$ cat config.mk
export PLATFORM = asap7
export DESIGN_NAME = mips_muldiv
export DESIGN_NICKNAME = d
export VERILOG_FILES = /design/src/rtl/mips_muldiv.sv
export SDC_FILE = /design/constraint.sdc
export NUM_CORES = 1
export LEC_CHECK = 0
export BUFFER_PORTS_ARGS = -buffer_cell BUFx2_ASAP7_75t_R
export CAP_MARGIN = 20
export CORE_MARGIN = 1.2
export CORE_UTILIZATION = 59
export CORNER = TC
export CTS_BUF_LIST = BUFx4_ASAP7_75t_R BUFx8_ASAP7_75t_R
export CTS_CLUSTER_DIAMETER = 50
export DETAILED_ROUTE_END_ITERATION = 16
export GPL_TIMING_DRIVEN = 0
export PLACE_DENSITY = 0.91
export SYNTH_ARGS = -nofsm -noshare
export SYNTH_HDL_FRONTEND = slang
export SYNTH_SLANG_ARGS = --single-unit
$ cat constraint.sdc
# times in ps, capacitances in fF
create_clock -name clk -period 1300 [get_ports clk]
set_clock_uncertainty 10 [all_clocks]
set_input_delay 65 -clock clk [delete_from_list [all_inputs] [get_ports clk]]
set_output_delay 65 -clock clk [all_outputs]
set_load 5 [all_outputs]
$ cat src/rtl/mips_muldiv.sv
// Iterative MIPS multiply/divide unit owning the HI/LO pair.
// Radix-2 shift-add multiply and restoring divide on magnitudes, with sign fix-up in a final cycle.
module mips_muldiv #(
    parameter int WIDTH = 32
) (
    input  logic             clk,
    input  logic             reset,
    input  logic             clk_enable,
    input  logic             start,
    input  logic [1:0]       op,
    input  logic [WIDTH-1:0] a,
    input  logic [WIDTH-1:0] b,
    input  logic             mthi,
    input  logic             mtlo,
    input  logic [WIDTH-1:0] wdata,
    output logic             busy,
    output logic             done,
    output logic [WIDTH-1:0] hi,
    output logic [WIDTH-1:0] lo
);

    localparam int CW = $clog2(WIDTH);
    localparam logic [CW-1:0] LAST = CW'(WIDTH - 1);

    typedef enum logic [1:0] {
        IDLE,
        RUN,
        FIX
    } state_t;

    state_t             state_q, state_d;
    logic [CW-1:0]      cnt_q, cnt_d;
    logic               div_q, div_d;
    logic               sq_q, sq_d;
    logic               sr_q, sr_d;
    logic [WIDTH-1:0]   b_q, b_d;
    logic [WIDTH-1:0]   araw_q, araw_d;
    logic [WIDTH-1:0]   rem_q, rem_d;
    logic [2*WIDTH-1:0] acc_q, acc_d;
    logic [WIDTH-1:0]   hi_q, hi_d;
    logic [WIDTH-1:0]   lo_q, lo_d;
    logic               done_q, done_d;

    logic               aNeg, bNeg;
    logic [WIDTH-1:0]   aMag, bMag;
    logic [WIDTH:0]     mulSum;
    logic [WIDTH:0]     remShift;
    logic               remGe;
    logic [2*WIDTH-1:0] prodFix;
    logic [WIDTH-1:0]   quoFix, remFix;

    // Operands are reduced to magnitudes at start; signs are re-applied in FIX.
    assign aNeg     = ~op[0] & a[WIDTH-1];
    assign bNeg     = ~op[0] & b[WIDTH-1];
    assign aMag     = aNeg ? -a : a;
    assign bMag     = bNeg ? -b : b;
    assign mulSum   = {1'b0, acc_q[2*WIDTH-1:WIDTH]} + (acc_q[0] ? {1'b0, b_q} : '0);
    assign remShift = {rem_q, acc_q[WIDTH-1]};
    assign remGe    = remShift >= {1'b0, b_q};
    assign prodFix  = sq_q ? -acc_q : acc_q;
    assign quoFix   = sq_q ? -acc_q[WIDTH-1:0] : acc_q[WIDTH-1:0];
    assign remFix   = sr_q ? -rem_q : rem_q;

    always_comb begin
        state_d = state_q;
        cnt_d   = cnt_q;
        div_d   = div_q;
        sq_d    = sq_q;
        sr_d    = sr_q;
        b_d     = b_q;
        araw_d  = araw_q;
        rem_d   = rem_q;
        acc_d   = acc_q;
        hi_d    = hi_q;
        lo_d    = lo_q;
        done_d  = 1'b0;
        case (state_q)
            IDLE: begin
                if (start) begin
                    state_d = RUN;
                    cnt_d   = '0;
                    div_d   = op[1];
                    sq_d    = aNeg ^ bNeg;
                    sr_d    = aNeg;
                    b_d     = bMag;
                    araw_d  = a;
                    rem_d   = '0;
                    acc_d   = {{WIDTH{1'b0}}, aMag};
                end else begin
                    if (mthi) hi_d = wdata;
                    if (mtlo) lo_d = wdata;
                end
            end
            RUN: begin
                cnt_d = cnt_q + 1'b1;
                if (div_q) begin
                    // The quotient bit shifts into the low half as the dividend shifts out.
                    rem_d = remGe ? (remShift[WIDTH-1:0] - b_q) : remShift[WIDTH-1:0];
                    acc_d = {acc_q[2*WIDTH-1:WIDTH], acc_q[WIDTH-2:0], remGe};
                end else begin
                    acc_d = {mulSum, acc_q[WIDTH-1:1]};
                end
                if (cnt_q == LAST) state_d = FIX;
            end
            FIX: begin
                state_d = IDLE;
                done_d  = 1'b1;
                if (!div_q) begin
                    hi_d = prodFix[2*WIDTH-1:WIDTH];
                    lo_d = prodFix[WIDTH-1:0];
                end else if (b_q == '0) begin
                    hi_d = araw_q;
                    lo_d = '1;
                end else begin
                    hi_d = remFix;
                    lo_d = quoFix;
                end
            end
            default: state_d = IDLE;
        endcase
    end

    always_ff @(posedge clk or posedge reset) begin
        if (reset) begin
            state_q <= IDLE;
            cnt_q   <= '0;
            div_q   <= 1'b0;
            sq_q    <= 1'b0;
            sr_q    <= 1'b0;
            b_q     <= '0;
            araw_q  <= '0;
            rem_q   <= '0;
            acc_q   <= '0;
            hi_q    <= '0;
            lo_q    <= '0;
            done_q  <= 1'b0;
        end else if (clk_enable) begin
            state_q <= state_d;
            cnt_q   <= cnt_d;
            div_q   <= div_d;
            sq_q    <= sq_d;
            sr_q    <= sr_d;
            b_q     <= b_d;
            araw_q  <= araw_d;
            rem_q   <= rem_d;
            acc_q   <= acc_d;
            hi_q    <= hi_d;
            lo_q    <= lo_d;
            done_q  <= done_d;
        end
    end

    assign busy = (state_q != IDLE);
    assign done = done_q;
    assign hi   = hi_q;
    assign lo   = lo_q;

endmodule

==> results.txt, run 1 <==
----------------------------------------------------
[STA]
  Total count of hold-check failures in the final report ... 0
  Max frequency ... 1790 MHz
  Setup repair after global routing missed its margin ... no
  Final-report max-slew violation count ... 0
  Worst slew slack as a fraction of its limit ... around 58%
  Final critical-path required period ... 558 ps
  Final worst path period share ... between 40% and 50%
  TNS Setup ... 0 ps
  Tightest Pin Transition ... 135 ps
  Setup-violating endpoint count in the final report ... 0

[Cells and area]
  Area of the multi-input gates ... 206 um^2
  Final core utilization ... between 60% and 70%
  Final Net Count ... 3,058
  Layout-stage area growth over the synthesis result ... 12.1%
  Final Non-Filler Cells ... between 3,000 and 4,000
  Number of fill cells in the layout ... around 2,400
  Share of cells above drive strength 1 ... approximately 42%
  FF/Latch Area ... 89.1 um^2
  Diodes inserted ... 0

[Floorplan]
  Number of core rows ... 85
  Core Box Area ... roughly 530 um^2
  Die area ... approximately 660 um^2
  Chip width ... around 26 um
  Initial standard-cell utilization of the core ... between 50% and 60%
  Top-level I/O count ... between 150 and 200
  DIE HEIGHT ... approximately 26 um

[Synth]
  Most common cell in the netlist ... AO21x1_ASAP7_75t_R
  Post-synth top cells ... 274 x AO21x1_ASAP7_75t_R, 235 x DFFASRHQNx1_ASAP7_75t_R, 220 x XNOR2x2_ASAP7_75t_R, 210 x INVx1_ASAP7_75t_R, 199 x BUFx2_ASAP7_75t_R
  Mapped Cells ... about 2,500
  Number of distinct standard cells referenced by the synthesized netlist ... 41
  Dominant cell type by area after synthesis ... DFFASRHQNx1_ASAP7_75t_R
  Number of flip-flops and latches in the synthesized netlist ... between 200 and 250
  Synth warn ... 1
  Top cells by area, synth ... DFFASRHQNx1_ASAP7_75t_R 28%, XNOR2x2_ASAP7_75t_R 11%, AO21x1_ASAP7_75t_R 7.5%, OA21x2_ASAP7_75t_R 5.0%, BUFx2_ASAP7_75t_R 4.6%
  Sequential element share of the synthesized area ... 27.9%
  Top flip-flop cell by instance count after synthesis ... DFFASRHQNx1_ASAP7_75t_R
  Total standard cell area after synthesis ... around 320 um^2
  Async set-or-reset flop fraction in the synthesized netlist ... 100%
  Area share of the largest cell type after synthesis ... between 20% and 30%
  Average cell area after synthesis ... between 0.1 and 0.15 um^2

[Worst hold path]
  Hold EP ... b_q[3]
  Number of cells traversed by the worst hold path ... 4
  Type of the most critical hold path ... in2reg
  Startpoint of the tightest hold check path ... b[3]

[Setup path]
  Cell with the largest stage delay on the worst path ... DFFASRHQNx1_ASAP7_75t_R
  CP Launch Type ... register
  Crit path arrival time ... ~600 ps
  Worst-case reg-to-reg path depth ... 12
  Worst Path Class, Setup ... reg2reg
  Endpoint of the most critical register-to-register path ... acc_q[60]
  Largest fanout on the critical path ... 10
  Kind of end point of the critical path ... register
  Delay of the slowest critical-path stage ... 81 ps
  Most used cell, CP ... BUFx2_ASAP7_75t_R
  Setup slack of the most critical reg-to-reg path ... ~740 ps
  Cell Chain, Critical Path ... BUFx2 > BUFx2 > BUFx2 > BUFx2 > BUFx2 > BUFx2 > NOR2x1 > AOI21x1 > AND3x1 > OAI21x1 > OAI21x1 > AO221x1
  Data required time of the critical path ... roughly 1400 ps
  Launch point of the worst reg-to-reg path ... acc_q[0]

[Place]
  Cell total after placement ... 3,071
  Number of buffer cells added on primary ports ... 167
  Sum of net half-perimeters after detailed placement ... between 7 and 8 mm
  Final weighted congestion in routability-driven placement ... 0.700

[Global routing]
  Total global routing track utilization ... approximately 17%
  Grt ovf ... 0
  Pin count of the biggest net entering global routing ... 55
  Global-route wire length before repair ... between 10 and 15 mm
  Vias in the first global route ... between 20,000 and 25,000

[Clock tree]
  TritonCTS Buffers ... 29
  Max H-tree Level ... 1
  Clock transition at path regs ... between 15 and 20 ps
  Number of gates resized after cts ... 0
  Sink count of the clock tree ... 235
  Root Driver ... BUFx8_ASAP7_75t_R
  Clock insertion delay at the later pin of the skew report ... between 90 and 100 ps
  Maximum clock insertion buffer count ... 3
  Clock tree from TritonCTS ... done

[Power]
  Largest vdd supply drop ... 2.02 mV
  Power Total ... 2.30 mW
  Cell leakage power ... 266 nW
  Power Density ... around 6400 mW/mm^2

[Detailed routing]
  Topmost layer with routed signal wires ... M6
  Sum of M3 wire segment lengths after detailed routing ... between 4 and 5 mm
  Routed M2 length ... between 2 and 3 mm
  Post-detailed-route DRC marker count ... 0
  Routed WL per cell ... approximately 3.0 um
  Via count normalized by instance count ... between 8 and 9
  Wire length reported by the detailed router ... 9.51 mm
  Detailed Routing Iterations Pass 1 ... 5
  DRC violation total after the first TritonRoute iteration ... 772
  M4 WL ... 1.87 mm
  Post-detailed-route count of antenna-violating nets ... 0
  Total number of vias ... 28,200

[Run]
  Max Cap Viol ... 0

[Status]
  Outcome ... complete, no violations

----------------------------------------------------
where the power goes:
| group | internal [mW] | leakage (nW) | total [mW] | switching (mW) |
|---|---|---|---|---|
| Combinational | 0.797 | 214 | 1.65 | 0.848 |
| Sequential | 0.365 | 41.7 | 0.461 | 0.0955 |
| Clock | 0.110 | 10.4 | 0.191 | 0.0812 |
logic make-up after synthesis:
| kind of cell | after synthesis | synth area share (%) |
|---|---|---|
| buf+inv | 410 | 7.46 |
| fa+ha+maj | 34 | 1.42 |
| compound gates | 776 | 27.2 |
| xor+xnor | 272 | 13.7 |
| flops | 235 | 27.9 |
| simple gates | 768 | 22.3 |
| other cells | 1 | 0.0137 |
routing by layer:
layer / vias up / track usage (%)
M1: 9402 / -
M2: 14800 / 36.8
M3: 3436 / 34.9
M4: 503 / 6.80
M5: 32 / 4.11
M6: 0 / 0
M7: - / 0
cell type report:
type,instances,area share (%)
sequential,235,24.9
timing repair buffer,192,4.33
clock buffer,45,2.08
inverter,210,2.58
tie,235,2.88
multi-input combinational,1850,57.6
clock inverter,5,0.106
tap,170,1.39
buffer,200,4.08
through the flow:
stage | worst slack [ps] | hold slack, ps | instance area [um^2]
6_report | 742 | 7.17 | 357
5_1_grt | 734 | 2.23 | 357
4_1_cts | 758 | 4.19 | 357
3_5_place_dp | 732 | 50.7 | 348
3_3_place_gp | 389 | 48.8 | 346
2_1_floorplan | 578 | 45.7 | 329
state kept, by name, summed over array words and instances, names as in the netlist:
signal and flops:
acc_q 64, sr_q 1, lo 32, araw_q 32, rem_q 32, cnt_q 5
b_q 32, div_q 1, done 1, state_q 2, sq_q 1, hi 32
worst max-delay path: cells and delay by family (launching register included):
kind                   cells  cell delay, ps
and+or+nand+nor            2              58
buffers and inverters      6             301
DFF                        1              81
AOI/OAI and AO/OA          4              68
placed cells by master (no fill, tap or decap), types with 37 or more instances in the layout:
| cell type | instances |
|---|---|
| AND2x2_ASAP7_75t_R | 138 |
| AND3x1_ASAP7_75t_R | 95 |
| AND4x1_ASAP7_75t_R | 54 |
| AO21x1_ASAP7_75t_R | 274 |
| AO32x1_ASAP7_75t_R | 43 |
| AOI21x1_ASAP7_75t_R | 38 |
| BUFx2_ASAP7_75t_R | 387 |
| BUFx8_ASAP7_75t_R | 39 |
| DFFASRHQNx1_ASAP7_75t_R | 235 |
| INVx1_ASAP7_75t_R | 209 |
| NAND2x1_ASAP7_75t_R | 131 |
| NOR2x1_ASAP7_75t_R | 103 |
| OA211x2_ASAP7_75t_R | 70 |
| OA21x2_ASAP7_75t_R | 156 |
| OA22x2_ASAP7_75t_R | 37 |
| OR2x2_ASAP7_75t_R | 81 |
| OR3x1_ASAP7_75t_R | 83 |
| TIEHIx1_ASAP7_75t_R | 235 |
| XNOR2x2_ASAP7_75t_R | 220 |
| XOR2x2_ASAP7_75t_R | 52 |
worst max path at each step:
| stage | cells past startpoint | end | slack (ps) | start |
|---|---|---|---|---|
| after global placement | 2 | b_q[16] | 389 | reset |
| after global routing | 12 | acc_q[60] | 734 | acc_q[0] |
| after CTS | 12 | acc_q[60] | 758 | acc_q[0] |
| after detailed placement | 11 | b_q[31] | 732 | b[3] |
| after floorplan | 1 | acc_q[0] | 578 | reset |
| final | 12 | acc_q[60] | 742 | acc_q[0] |
what timing repair did:
item | in CTS | in global routing
setup buffers | 0 | 0
hold buffers | 21 | 0
endpoints found under the hold margin | 58 | 0
Power figures use the tool's default switching activity.
==> run 2: changes to the inputs <==
--- a/config.mk
+++ b/config.mk
@@ -8,13 +8,13 @@
 export BUFFER_PORTS_ARGS = -buffer_cell BUFx2_ASAP7_75t_R
 export CAP_MARGIN = 20
 export CORE_MARGIN = 1.2
-export CORE_UTILIZATION = 59
+export CORE_UTILIZATION = 57
 export CORNER = TC
 export CTS_BUF_LIST = BUFx4_ASAP7_75t_R BUFx8_ASAP7_75t_R
 export CTS_CLUSTER_DIAMETER = 50
 export DETAILED_ROUTE_END_ITERATION = 16
 export GPL_TIMING_DRIVEN = 0
-export PLACE_DENSITY = 0.91
+export PLACE_DENSITY = 0.92
 export SYNTH_ARGS = -nofsm -noshare
 export SYNTH_HDL_FRONTEND = slang
 export SYNTH_SLANG_ARGS = --single-unit
==> constraint.sdc (replaced) <==
# times in ps, capacitances in fF
create_clock -name clk -period 510 [get_ports clk]
set_clock_uncertainty 10 [all_clocks]
set_input_delay 25.5 -clock clk [delete_from_list [all_inputs] [get_ports clk]]
set_output_delay 25.5 -clock clk [all_outputs]
set_load 5 [all_outputs]
==> results.txt, run 2 (synthesized netlist as in run 1, its figures left out) <==
----------------------------------------------------
[Global routing]
  Global-route wire length before repair ... 14.5 mm (was 13.9 mm)
  Vias in the first global route ... 25,800 (was 24,100)
  Pin count of the biggest net entering global routing ... 73 (was 55)
  Grt ovf ... 0 (unchanged)
  Total global routing track utilization ... 16.9% (about the same)

[Cells and area]
  Layout-stage area growth over the synthesis result ... 16.8% (was 12.1%)
  Commonest non-fill, non-tap cell in the layout ... BUFx2_ASAP7_75t_R (unchanged)
  Largest register FFs ... 64 (unchanged)
  Commonest cells after routing, fill and taps aside ... 594 x BUFx2_ASAP7_75t_R, 274 x AO21x1_ASAP7_75t_R, 235 x DFFASRHQNx1_ASAP7_75t_R, 235 x TIEHIx1_ASAP7_75t_R, 220 x XNOR2x2_ASAP7_75t_R (was 387 x BUFx2_ASAP7_75t_R, 274 x AO21x1_ASAP7_75t_R, 235 x DFFASRHQNx1_ASAP7_75t_R, 235 x TIEHIx1_ASAP7_75t_R, 220 x XNOR2x2_ASAP7_75t_R)
  Diodes inserted ... 0 (unchanged)
  Share of cells above drive strength 1 ... 46.0% (was 42.1%)
  Register ranked first by flip-flop count ... acc_q (unchanged)
  Final Net Count ... 3,274 (was 3,058)
  Final core utilization ... 67.2% (about the same)

[Setup path]
  Endpoint of the most critical register-to-register path ... rem_q[17] (was acc_q[60])
  Worst Path Class, Setup ... reg2reg (unchanged)
  CP Launch Type ... register (unchanged)
  Worst-case reg-to-reg path depth ... 12 (unchanged)
  Largest fanout on the critical path ... 10 (unchanged)
  Setup slack of the most critical reg-to-reg path ... 6 ps (was 742 ps)
  Data required time of the critical path ... 569 ps (was 1358 ps)
  Delay of the slowest critical-path stage ... 55 ps (was 81 ps)
  Crit path arrival time ... 563 ps (was 615 ps)
  Most used cell, CP ... AO21x1_ASAP7_75t_R (was BUFx2_ASAP7_75t_R)
  Cell Chain, Critical Path ... BUFx2 > INVx1 > OA211x2 > AOI221x1 > AO21x1 > AO211x2 > AOI21x1 > OAI21x1 > BUFx3 > BUFx4f > AND2x2 > AO21x1 (was BUFx2 > BUFx2 > BUFx2 > BUFx2 > BUFx2 > BUFx2 > NOR2x1 > AOI21x1 > AND3x1 > OAI21x1 > OAI21x1 > AO221x1)
  Cell with the largest stage delay on the worst path ... DFFASRHQNx1_ASAP7_75t_R (unchanged)
  Launch point of the worst reg-to-reg path ... b_q[1] (was acc_q[0])
  Kind of end point of the critical path ... register (unchanged)

[Floorplan]
  Chip width ... 26.0 um (was 25.6 um)
  Die area ... 678 um^2 (was 658 um^2)
  Core Box Area ... 554 um^2 (was 532 um^2)
  Initial standard-cell utilization of the core ... 57.5% (was 60.0%)
  DIE HEIGHT ... 26.0 um (was 25.6 um)
  Number of core rows ... 87 (was 85)
  Top-level I/O count ... 170 (unchanged)

[Worst hold path]
  Hold EP ... lo[31] (was b_q[3])
  Number of cells traversed by the worst hold path ... 5 (was 4)
  Type of the most critical hold path ... in2reg (unchanged)
  Startpoint of the tightest hold check path ... wdata[31] (was b[3])

[STA]
  Tightest Pin Transition ... 187 ps (was 135 ps)
  Total count of hold-check failures in the final report ... 0 (unchanged)
  Final critical-path required period ... 504 ps (was 558 ps)
  Max frequency ... 1990 MHz (was 1790 MHz)
  Final hold slack ... 3.69 ps (was 7.17 ps)
  Setup-violating endpoint count in the final report ... 0 (unchanged)
  Worst slew slack as a fraction of its limit ... 41.5% (was 57.7%)
  Final-report max-slew violation count ... 0 (unchanged)
  Final worst path period share ... 98.8% (was 42.9%)
  Post-layout worst setup margin ... 6.31 ps (was 742 ps)
  Setup repair after global routing missed its margin ... no (unchanged)

[Detailed routing]
  Detailed Routing Iterations Pass 1 ... 6 (was 5)
  Routed WL per cell ... 2.94 um (was 3.03 um)
  Total number of vias ... 29,200 (was 28,200)
  Post-detailed-route count of antenna-violating nets ... 0 (unchanged)
  DRC violation total after the first TritonRoute iteration ... 930 (was 772)
  Post-detailed-route DRC marker count ... 0 (unchanged)
  Via count normalized by instance count ... 8.69 (was 8.96)
  Wire length reported by the detailed router ... 9.89 mm (was 9.51 mm)

[Status]
  Outcome ... complete, no violations (unchanged)

[Place]
  Number of buffer cells added on primary ports ... 167 (unchanged)
  Final weighted congestion in routability-driven placement ... 0.696 (was 0.700)
  Sum of net half-perimeters after detailed placement ... 7.51 mm (was 7.50 mm)
  Placement-stage worst setup slack ... -29.8 ps (was 732 ps)

[Clock tree]
  Sink count of the clock tree ... 235 (unchanged)
  Clock tree from TritonCTS ... done (unchanged)
  TritonCTS Buffers ... 29 (unchanged)
  Max H-tree Level ... 1 (unchanged)
  Clock transition at path regs ... 16 ps (was 15 ps)
  Clock insertion delay at the later pin of the skew report ... 89 ps (was 92 ps)
  Maximum clock insertion buffer count ... 3 (unchanged)
  Root Driver ... BUFx8_ASAP7_75t_R (unchanged)

[Power]
  Largest vdd supply drop ... 4.89 mV (was 2.02 mV)
  Part of the power in the clock network ... 7.8% (was 8.3%)
  Cell internal pwr ... 3.27 mW (was 1.27 mW)
  Power Density ... 15,900 mW/mm^2 (was 6430 mW/mm^2)
  Comb pwr share ... 72.3% (was 71.6%)
  Relative contribution of sequential cells to total power ... 19.9% (was 20.1%)
  Switch share ... 44.6% (about the same)
  Switching pwr ... 2.63 mW (was 1.02 mW)
  Cell leakage power ... 281 nW (was 266 nW)

[Run]
  Max Cap Viol ... 0 (unchanged)

----------------------------------------------------
==> run 2: power groups by stage <==
stage	logic [mW]	registers (mW)	clock network, mW
2_1_floorplan	3.51	1.13	0
3_3_place_gp	4.02	1.17	0
3_5_place_dp	4.08	1.18	0
4_1_cts	4.15	1.16	0.459
5_1_grt	4.35	1.18	0.478
6_report	4.27	1.17	0.462
==> run 2: layout make-up <==
cell class	count	area [um^2]
multi-input combinational	1850	206
fill	2373	182
sequential	235	89.1
timing repair buffer	408	30.9
buffer	200	14.7
tie	235	10.3
inverter	210	9.27
clock buffer	42	6.84
tap	174	5.07
clock inverter	6	0.437
==> run 2: worst max-delay path: cells and delay by family, from the launching register on <==
family                 cells  cell delay, ps
buffers and inverters      4             137
AOI/OAI and AO/OA          7             238
DFF                        1              55
and+or+nand+nor            1              38
==> run 2: routing by layer <==
layer	wire (um)	share of wire, %	global-route usage, %	vias to the layer above
M6	49	0.50	0.275	4
M5	527	5.3	5.15	33
M7	14	0.14	0.140	-
M2	2580	26	35.2	15200
M1	-	-	-	9832
M3	4810	49	35.2	3592
M4	1910	19	6.81	534
==> run 2: worst max path at each step <==
stage                    from        end  slack (ps)  cells past startpoint
global route         acc_q[0]  acc_q[57]         0.6                     11
floorplan                b[4]    b_q[31]          36                     10
detailed placement   acc_q[0]  acc_q[60]         -30                     12
global placement     acc_q[0]  acc_q[60]         -24                     12
finish                 b_q[1]  rem_q[17]           6                     12
CTS                 rem_q[14]   rem_q[7]           3                     11
==> run 2: per-stage QoR <==
step	total power [mW]	setup TNS [ps]	area (um^2)	instances
floorplan	4.63	0	329	2730
global placement	5.19	-103	346	3071
detailed placement	5.26	-177	348	3074
CTS	5.78	0	372	3355
global route	6.01	0	372	3360
finish	5.90	0	372	3360
==> run 2: repair_timing <==
action,in CTS,in global routing
setup buffers,1,3
hold buffers,232,2
endpoints found under the setup margin,21,25
endpoints found under the hold margin,248,2
resized for setup,3,5
